<file path="src/rtl/cpu_ctrl_pkg.sv">
// rtl/cpu_ctrl_pkg.sv - shared types and defaults for the CPU control blocks
package cpu_ctrl_pkg;

  localparam int XLEN_DEFAULT = 32;
  localparam int CNT_W_DEFAULT = 32;

  typedef enum logic {
    IDLE      = 1'b0,
    WAIT_IMEM = 1'b1
  } redirect_state_t;

endpackage

</file>
<file path="src/rtl/perf_counter.sv">
// rtl/perf_counter.sv - free-running event counter, wraps modulo 2^CNT_W
module perf_counter #(
  parameter int CNT_W = 32
) (
  input  logic             CLK,
  input  logic             RESET,
  input  logic             INC,
  output logic [CNT_W-1:0] COUNT
);

  always_ff @(posedge CLK or posedge RESET) begin
    if (RESET) begin
      COUNT <= '0;
    end else if (INC) begin
      COUNT <= COUNT + 1'b1;
    end
  end

endmodule

</file>
<file path="src/rtl/branch_redirect_ctrl.sv">
// rtl/branch_redirect_ctrl.sv - PC redirect and pipeline flush sequencer for taken EX branches
module branch_redirect_ctrl
  import cpu_ctrl_pkg::*;
#(
  parameter int XLEN  = XLEN_DEFAULT,
  parameter int CNT_W = CNT_W_DEFAULT
) (
  input  logic             CLK,
  input  logic             RESET,
  input  logic             EX_VALID,
  input  logic             PC_SEL,
  input  logic [XLEN-1:0]  BRANCH_TARGET,
  input  logic             STALL,
  input  logic             IMEM_BUSY,
  output logic             PC_LOAD,
  output logic [XLEN-1:0]  PC_TARGET,
  output logic             FLUSH_IFID,
  output logic             FLUSH_IDEX,
  output logic             HOLD_FETCH,
  output logic             BUSY,
  output logic [CNT_W-1:0] TAKEN_COUNT,
  output logic [CNT_W-1:0] WAIT_COUNT
);

  redirect_state_t state, state_n;
  logic            fired;
  logic [XLEN-1:0] tgt_q;
  logic            evt;
  logic            accept;
  logic            latch_tgt;
  logic            taken_inc;
  logic            wait_inc;

  // fired suppresses a second redirect while the same EX instruction is stalled
  assign evt = EX_VALID & PC_SEL & ~fired;

  always_ff @(posedge CLK or posedge RESET) begin
    if (RESET) begin
      state <= IDLE;
      fired <= 1'b0;
      tgt_q <= '0;
    end else begin
      state <= state_n;
      if (!STALL) begin
        fired <= 1'b0;
      end else if (accept) begin
        fired <= 1'b1;
      end
      if (latch_tgt) begin
        tgt_q <= BRANCH_TARGET;
      end
    end
  end

  always_comb begin
    state_n    = state;
    accept     = 1'b0;
    latch_tgt  = 1'b0;
    taken_inc  = 1'b0;
    wait_inc   = 1'b0;
    PC_LOAD    = 1'b0;
    PC_TARGET  = BRANCH_TARGET;
    FLUSH_IFID = 1'b0;
    FLUSH_IDEX = 1'b0;
    HOLD_FETCH = 1'b0;
    BUSY       = 1'b0;
    unique case (state)
      IDLE: begin
        if (evt) begin
          accept     = 1'b1;
          taken_inc  = 1'b1;
          FLUSH_IFID = 1'b1;
          FLUSH_IDEX = 1'b1;
          if (IMEM_BUSY) begin
            latch_tgt  = 1'b1;
            HOLD_FETCH = 1'b1;
            state_n    = WAIT_IMEM;
          end else begin
            PC_LOAD = 1'b1;
          end
        end
      end
      WAIT_IMEM: begin
        FLUSH_IFID = 1'b1;
        HOLD_FETCH = 1'b1;
        BUSY       = 1'b1;
        PC_TARGET  = tgt_q;
        if (IMEM_BUSY) begin
          wait_inc = 1'b1;
        end else begin
          PC_LOAD = 1'b1;
          state_n = IDLE;
        end
      end
      default: state_n = IDLE;
    endcase
  end

  perf_counter #(.CNT_W(CNT_W)) u_taken_cnt (
    .CLK   (CLK),
    .RESET (RESET),
    .INC   (taken_inc),
    .COUNT (TAKEN_COUNT)
  );

  perf_counter #(.CNT_W(CNT_W)) u_wait_cnt (
    .CLK   (CLK),
    .RESET (RESET),
    .INC   (wait_inc),
    .COUNT (WAIT_COUNT)
  );

endmodule

</file>
<file path="config.mk">
export PLATFORM = ihp-sg13g2
export DESIGN_NAME = branch_redirect_ctrl
export DESIGN_NICKNAME = d
export VERILOG_FILES = /design/src/rtl/cpu_ctrl_pkg.sv /design/src/rtl/perf_counter.sv /design/src/rtl/branch_redirect_ctrl.sv
export SDC_FILE = /design/constraint.sdc
export NUM_CORES = 1
export LEC_CHECK = 0
export BUFFER_PORTS_ARGS = -buffer_cell sg13g2_buf_4
export CORE_MARGIN = 17
export CORE_UTILIZATION = 30
export DETAILED_ROUTE_END_ITERATION = 6
export SYNTH_ARGS = -nofsm -noshare
export SYNTH_HDL_FRONTEND = slang
export SYNTH_SLANG_ARGS = --single-unit
</file>
<file path="constraint.sdc">
create_clock -name CLK -period 4.27 [get_ports CLK]
set_input_delay 0 -clock CLK [delete_from_list [all_inputs] [get_ports CLK]]
set_output_delay 0 -clock CLK [all_outputs]
set_load 0.005 [all_outputs]
</file>
<file path="ihp-sg13g2_excerpts/config.mk">
# Some lines of ihp-sg13g2/config.mk
# A value set with ?= is a default, which the design's own settings replace.
export DONT_USE_CELLS += \
sg13g2_lgcp_1 \
sg13g2_sighold \
sg13g2_slgcp_1 \
sg13g2_dfrbp_2
export IO_PLACER_V ?= Metal2
export IO_PLACER_H ?= Metal3
export CORE_MARGIN ?= 17.5
export PLACE_DENSITY ?= 0.65
export MIN_ROUTING_LAYER    ?= Metal2
export MAX_ROUTING_LAYER    ?= Metal5
</file>
<file path="ihp-sg13g2_excerpts/tech.lef">
# Some lines of ihp-sg13g2/lef/sg13g2_tech.lef
LAYER Metal2
  TYPE ROUTING ;
  DIRECTION VERTICAL ;
  PITCH 0.48 ;
  WIDTH 0.20 ;
END Metal2
LAYER Metal3
  TYPE ROUTING ;
  DIRECTION HORIZONTAL ;
  PITCH 0.42 ;
  WIDTH 0.20 ;
END Metal3
LAYER Metal4
  TYPE ROUTING ;
  DIRECTION VERTICAL ;
  PITCH 0.48 ;
  WIDTH 0.20 ;
END Metal4
LAYER Metal5
  TYPE ROUTING ;
  DIRECTION HORIZONTAL ;
  PITCH 0.42 ;
  WIDTH 0.20 ;
END Metal5
# Some lines of ihp-sg13g2/lef/sg13g2_stdcell.lef
SITE CoreSite
  CLASS CORE ;
  SIZE 0.48 BY 3.78 ;
END CoreSite
</file>
<file path="ihp-sg13g2_excerpts/setRC.tcl">
# Some lines of ihp-sg13g2/setRC.tcl
# Resistance in kohm and capacitance in pF, per um of wire. Final timing uses extracted values instead.
set_layer_rc -layer Metal2 -resistance 2.53519E-03 -capacitance 1.69121E-04
set_layer_rc -layer Metal3 -resistance 1.54329E-03 -capacitance 1.82832E-04
set_layer_rc -layer Metal4 -resistance 6.31424E-04 -capacitance 1.66454E-04
set_layer_rc -layer Metal5 -resistance 6.84051E-04 -capacitance 8.57431E-05
set_wire_rc -signal -resistance 2.07259E-03 -capacitance 1.73072E-04
set_wire_rc -clock -resistance 2.48603E-03 -capacitance 1.44812E-04
</file>
<file path="ihp-sg13g2_excerpts/cells.lib">
/* Parts of the Liberty data used for synthesis and timing (excerpt, values as in the source). It
   holds, for a selection of cell families, the type with the most total area after synthesis. Some
   cells of the worst setup path after layout are included. Delay tables are given for some arcs of
   that path. Other cells, attributes and tables are omitted. */
/* ihp-sg13g2/lib/sg13g2_stdcell_typ_1p20V_25C.lib */
library (sg13g2_stdcell_typ_1p20V_25C) {
  delay_model : table_lookup;
  capacitive_load_unit (1,pf);
  leakage_power_unit : "1pW";
  time_unit : "1ns";
  voltage_unit : "1V";
  nom_temperature : 25;
  nom_voltage : 1.2;
  operating_conditions (sg13g2_stdcell_typ_1p20V_25C) {
    process : 1;
    temperature : 25;
    voltage : 1.2;
  }
  lu_table_template (TIMING_DELAY_7x7ds1) {
    variable_1 : input_net_transition;
    variable_2 : total_output_net_capacitance;
  }
  cell (sg13g2_and2_1) {
    area : 9.072;
    pin (X) {
      direction : "output";
      function : "(A*B)";
      timing () {
        related_pin : "B";
        timing_sense : positive_unate;
        timing_type : combinational;
        cell_rise (TIMING_DELAY_7x7ds1) {
          index_1 ("0.0186, 0.0966, 0.174, 0.3294, 0.6408, 1.263, 2.5074");
          index_2 ("0.001, 0.0234, 0.039, 0.0648, 0.108, 0.18, 0.3");
          values ( \
            "0.0708644, 0.139707, 0.183297, 0.254913, 0.374553, 0.573992, 0.906072", \
            "0.101782, 0.171414, 0.21506, 0.286705, 0.406499, 0.60576, 0.938076", \
            "0.12286, 0.19369, 0.237393, 0.309169, 0.428788, 0.628273, 0.960245", \
            "0.153264, 0.226618, 0.270243, 0.341977, 0.461873, 0.661303, 0.993491", \
            "0.194895, 0.275986, 0.319144, 0.390797, 0.510158, 0.709518, 1.04161", \
            "0.249501, 0.343695, 0.388548, 0.460117, 0.57928, 0.778562, 1.11102", \
            "0.321032, 0.436225, 0.485923, 0.559083, 0.679413, 0.879465, 1.2122" \
          );
        }
      }
    }
    pin (A) {
      direction : "input";
      capacitance : 0.00254256;
      rise_capacitance : 0.00254437;
      fall_capacitance : 0.00254074;
    }
    pin (B) {
      direction : "input";
      capacitance : 0.00253612;
      rise_capacitance : 0.0025895;
      fall_capacitance : 0.00248274;
    }
  }
  cell (sg13g2_dfrbpq_1) {
    area : 48.9888;
    cell_leakage_power : 510.516;
    pin (Q) {
      direction : "output";
      function : "IQ";
    }
    pin (CLK) {
      direction : "input";
      capacitance : 0.00276968;
      rise_capacitance : 0.00296935;
      fall_capacitance : 0.00253673;
    }
    pin (D) {
      direction : "input";
      capacitance : 0.00141962;
      rise_capacitance : 0.00140953;
      fall_capacitance : 0.00142972;
    }
    pin (RESET_B) {
      direction : "input";
      capacitance : 0.00508666;
      rise_capacitance : 0.00509659;
      fall_capacitance : 0.00507838;
    }
    ff (IQ,IQN) {
      clear : "RESET_B'";
      clocked_on : "CLK";
      next_state : "D";
    }
  }
  cell (sg13g2_mux2_1) {
    area : 18.144;
    cell_leakage_power : 246.339;
    pin (X) {
      direction : "output";
      function : "(!S*A0)+(S*A1)";
    }
    pin (A0) {
      direction : "input";
      capacitance : 0.00278055;
      rise_capacitance : 0.00282301;
      fall_capacitance : 0.00273808;
    }
    pin (A1) {
      direction : "input";
      capacitance : 0.00288461;
      rise_capacitance : 0.0029269;
      fall_capacitance : 0.00284232;
    }
    pin (S) {
      direction : "input";
      capacitance : 0.00505031;
      rise_capacitance : 0.00509659;
      fall_capacitance : 0.00500403;
    }
  }
  cell (sg13g2_nor2_2) {
    area : 10.8864;
    pin (Y) {
      direction : "output";
      function : "!(A+B)";
      timing () {
        related_pin : "B";
        timing_sense : negative_unate;
        timing_type : combinational;
        cell_rise (TIMING_DELAY_7x7ds1) {
          index_1 ("0.0186, 0.0966, 0.174, 0.3294, 0.6408, 1.263, 2.5074");
          index_2 ("0.001, 0.0234, 0.039, 0.0648, 0.108, 0.18, 0.3");
          values ( \
            "0.0310609, 0.0993172, 0.144975, 0.219761, 0.344584, 0.552478, 0.899323", \
            "0.0515849, 0.133242, 0.179925, 0.255235, 0.380412, 0.588677, 0.935714", \
            "0.062146, 0.161613, 0.212425, 0.289809, 0.415365, 0.623506, 0.970105", \
            "0.0767924, 0.204997, 0.266687, 0.354271, 0.486423, 0.696637, 1.04305", \
            "0.0960221, 0.26652, 0.346924, 0.456857, 0.612191, 0.839146, 1.19266", \
            "0.121341, 0.34647, 0.454533, 0.599503, 0.797765, 1.07213, 1.46405", \
            "0.153764, 0.45101, 0.594452, 0.790402, 1.05603, 1.41106, 1.90204" \
          );
        }
      }
    }
    pin (A) {
      direction : "input";
      capacitance : 0.00580332;
      rise_capacitance : 0.0057576;
      fall_capacitance : 0.00584904;
    }
    pin (B) {
      direction : "input";
      capacitance : 0.00560432;
      rise_capacitance : 0.00575112;
      fall_capacitance : 0.00545751;
    }
  }
  cell (sg13g2_xnor2_1) {
    area : 14.5152;
    cell_leakage_power : 194.767;
    pin (Y) {
      direction : "output";
      function : "!(A^B)";
    }
    pin (A) {
      direction : "input";
      capacitance : 0.00562179;
      rise_capacitance : 0.00565498;
      fall_capacitance : 0.0055886;
    }
    pin (B) {
      direction : "input";
      capacitance : 0.00508831;
      rise_capacitance : 0.00510961;
      fall_capacitance : 0.00506701;
    }
  }
}
</file>
# --- The excerpt's cells in the synthesized netlist ---
synth_cell_usage:
  columns: ["cell_type", "n", "area_um2"]
  rows:
  - ["dfrbpq_1", 98, 4800.9]
  - ["mux2_1", 64, 1161.2]
  - ["xnor2_1", 43, 624.2]
  - ["and2_1", 14, 127.0]
  - ["nor2_2", 1, 10.9]
  - ["types not in the excerpt (20)", 161, 1671.1]
  - ["total", 381, 8395.2]

# --- Cell delays on the worst setup path of the routed design ---
# With extracted wires. A load is pins plus wire; the timer also models wire resistance, so a delay can differ from the table's value at that load.
layout_launch:
  path_type: "flip-flop to flip-flop"
  launch_clk_at_ns: 0.2980
layout_arcs:
  columns: ["cell_type", "arc", "edge_in_out", "wire_delay_in_ns", "input_transition_ns", "fanout", "output_load_pF", "arc_delay_ns"]
  rows:
  - ["dfrbpq_1", "CLK to Q", "rise to fall", 0.0000, 0.0292, 2, 0.0102, 0.1818]
  - ["nand3b_1", "A_N to Y", "fall to fall", 0.0001, 0.0398, 7, 0.0343, 0.2874]
  - ["nor2_2", "B to Y", "fall to rise", 0.0004, 0.2986, 6, 0.0316, 0.2273]
  - ["and2_1", "B to X", "rise to rise", 0.0004, 0.1897, 5, 0.0250, 0.2013]
  - ["buf_1", "A to X", "rise to rise", 0.0004, 0.1104, 7, 0.0421, 0.2050]
  - ["buf_1", "A to X", "rise to rise", 0.0002, 0.1767, 8, 0.0520, 0.2509]
  - ["mux2_1", "S to X", "rise to fall", 0.0005, 0.2166, 1, 0.0064, 0.2175]
layout_capture:
  arrival_time_ns: 1.8715
  required_ns: 4.4480
  path_slack_ns: 2.5765

==> out/metrics.cfg <==
[outcome]
status = complete, but fails checks
violations = max-fanout violations

[global_routing]
track_usage_pct = 6.034
grt_max_degree = 17
grt_pass1_vias = 3859
grt_overflow = 0
grt_pass1_wl_um = 27360
antenna_found_initial = 0

[floorplan]
core.rowCount = 43
die_w_um = 201.3
die_h_um = 201.3
io_pins = 139
initial_core_util_pct = 31.01
die_area_um2 = 40520
core-area_um2 = 27070
tap_cells = 0

[placed_design]
place.gp.congestion = 0.5710
portBuffers = 138
dp_hpwl_um = 13410

[clocking]
cts_root_buffer = buf_8
clock-sinks = 98
cts_buffers = 17
cts.path.max_buffers = 2
cts.reportedPaths.clkPinSlew_ns = 0.03
insertion_delay_ns = 0.30
cts_tree = done
h-tree-depth = 4

[synthesis]
avgSynthCellArea_um2 = 22.03
syn_inst = 381
netlist_area_um2 = 8395
yosys_warnings = 1
synth_area_leader_cell = dfrbpq_1
ys_top_cells_by_area = dfrbpq_1 (57%), mux2_1 (14%), xnor2_1 (7.4%)
ys_types = 25
synth_fp_nets = 419
synth_flop_cell = dfrbpq_1
synthTopCellsByCount = dfrbpq_1 (98), mux2_1 (64), xnor2_1 (43)
yosysTopAreaCellShare_pct = 57.19
synth-seq-cells = 98
seq_area_frac_synth_pct = 57.19
post-synth-top-count-cell = dfrbpq_1

[worst_setup_path]
slowest_delay_ns = 0.29
cp_num_cells = 6
r2r_slack_ns = 2.58
r2r.worst_path.cells = 6
cp.buffers_inverters = 2
worstPathRequired_ns = 4.45
worstSetupPathType = flip-flop to flip-flop
worst_path_most_repeated_cell = buf_1
timing.critical_path.cells = nand3b_1, nor2_2, and2_1, buf_1, buf_1, mux2_1
path_delay_family = simple AND/OR/NAND/NOR gates
cp.arrival_ns = 1.87
cp-start-kind = flip-flop
slowest_stage = nand3b_1
setup.worst_path.end_class = flip-flop
cp_max_fo = 8

[routing]
wirelength_um = 17440
viasPerCell = 5.784
dr_total_vias = 3407
drc = 0
drtIter0Drc = 117
wl_per_cell_um = 29.61
antenna_left = 0
first_pass_iters = 4

[finish]
layout-area-overhead-vs-synth_pct = 40.24
final_layout_size_suffix_gt1_share_pct = 26.99
fin_util_pct = 43.49
fill_cells = 1558
layout.nets = 615
diodes = 0

[timing]
worstMarginPinSlew_ns = 0.3815
fmax_mhz = 590.5
relSlewSlack_pct = 84.78
clock_skew_ns = 0.004838
grt_setup_unrepaired = false
finalCritPeriodShare_pct = 39.66
hold_viol_final = 0
drv_fanout = 1
setup-tns-final_ns = 0
slew_violations = 0
period_needed_ns = 1.694
setup-violations-final = 0

[power_and_ir_drop]
peakVddDrop_mv = 2.080
leakagePower_nw = 1061
p_per_area_nw_per_um2 = 223.5

[flow_run]
max_cap_violations = 0

[min_path]
holdCritPathClass = input port to asynchronous set/reset pin

==> report_power, final <==
group / switching, mW / internal (mW) / total, mW
Sequential: 0.0800 / 1.40 / 1.48
Clock: 0.285 / 0.571 / 0.857
Combinational: 0.0921 / 0.198 / 0.290
==> area by class of cell <==
class / instances / area [um2] / area share [%]
multi-input cells: 248 / 3317 / 28.17
flip-flops and latches: 98 / 4801 / 40.78
clock buffers: 17 / 749.3 / 6.365
repair buffers: 202 / 2776 / 23.58
inverters: 10 / 54.43 / 0.4623
clock inverters: 14 / 76.20 / 0.6473
==> cell families (layout without fill, tap and decap cells) <==
family          after synthesis  after routing  share of synthesized area (%)
xor+xnor                     64             64                          11.07
compound gates                2              2                         0.2593
flops                        98             98                          57.19
simple gates                118            118                          14.35
mux                          64             64                          13.83
buf+inv                      35            243                          3.307
==> per-layer routing <==
layer   up-vias  GRT usage, %  wire, um
Metal2     1558         14.77      9221
Metal3       34         9.750      7941
Metal1     1815             -         -
Metal5        -             0         0
Metal4        0        0.1544       275
==> cell usage in the layout, fill, tap and decap left out, drive strengths merged, types with 4 or more instances in the layout <==
| cell | netlist | layout |
|---|---|---|
| dfrbpq | 98 | 98 |
| and2 | 14 | 14 |
| dlygate4sd3 | 0 | 34 |
| and3 | 4 | 4 |
| nor4 | 16 | 16 |
| nor2 | 5 | 5 |
| xnor2 | 43 | 43 |
| nand3 | 17 | 17 |
| nor3 | 7 | 7 |
| inv | 10 | 24 |
| nand2 | 18 | 18 |
| nand4 | 25 | 25 |
| and4 | 8 | 8 |
| buf | 25 | 185 |
| mux2 | 64 | 64 |
| xor2 | 21 | 21 |
==> worst paths after layout <==
path	end	start
setup / recovery	tgt_q[24]	fired
hold / removal	u_wait_cnt.COUNT[10]	RESET
setup reg to reg	tgt_q[24]	fired
hold reg to reg	u_taken_cnt.COUNT[31]	u_taken_cnt.COUNT[31]
max in group asynchronous	u_wait_cnt.COUNT[29]	RESET
min in group CLK	u_taken_cnt.COUNT[4]	PC_SEL
==> sequential cells by signal, indices dropped and copies added (netlist names) <==
| signal | count |
|---|---|
| tgt_q | 32 |
| u_taken_cnt.COUNT | 32 |
| u_wait_cnt.COUNT | 32 |
| state | 1 |
| fired | 1 |
==> what timing repair did <==
action | CTS | global route
resized for setup | 0 | 0
setup buffers | 0 | 0
hold buffers | 34 | 0
endpoints found under the hold margin | 37 | 0
==> through the flow <==
stage / std cells / power (mW) / hold WS [ns] / setup WS, ns / instance area [um2]
final: 589 / 2.631 / 0.01494 / 2.576 / 11770
after global routing: 589 / 2.724 / 0.01832 / 2.388 / 11770
after CTS: 589 / 2.660 / 0.009762 / 2.543 / 11770
after detailed placement: 524 / 1.774 / 0.1620 / 2.564 / 10390
after global placement: 524 / 1.769 / 0.1640 / 2.665 / 10390
after floorplan: 381 / 1.596 / 0.08183 / 2.374 / 8395
Power figures use the tool's default switching activity.
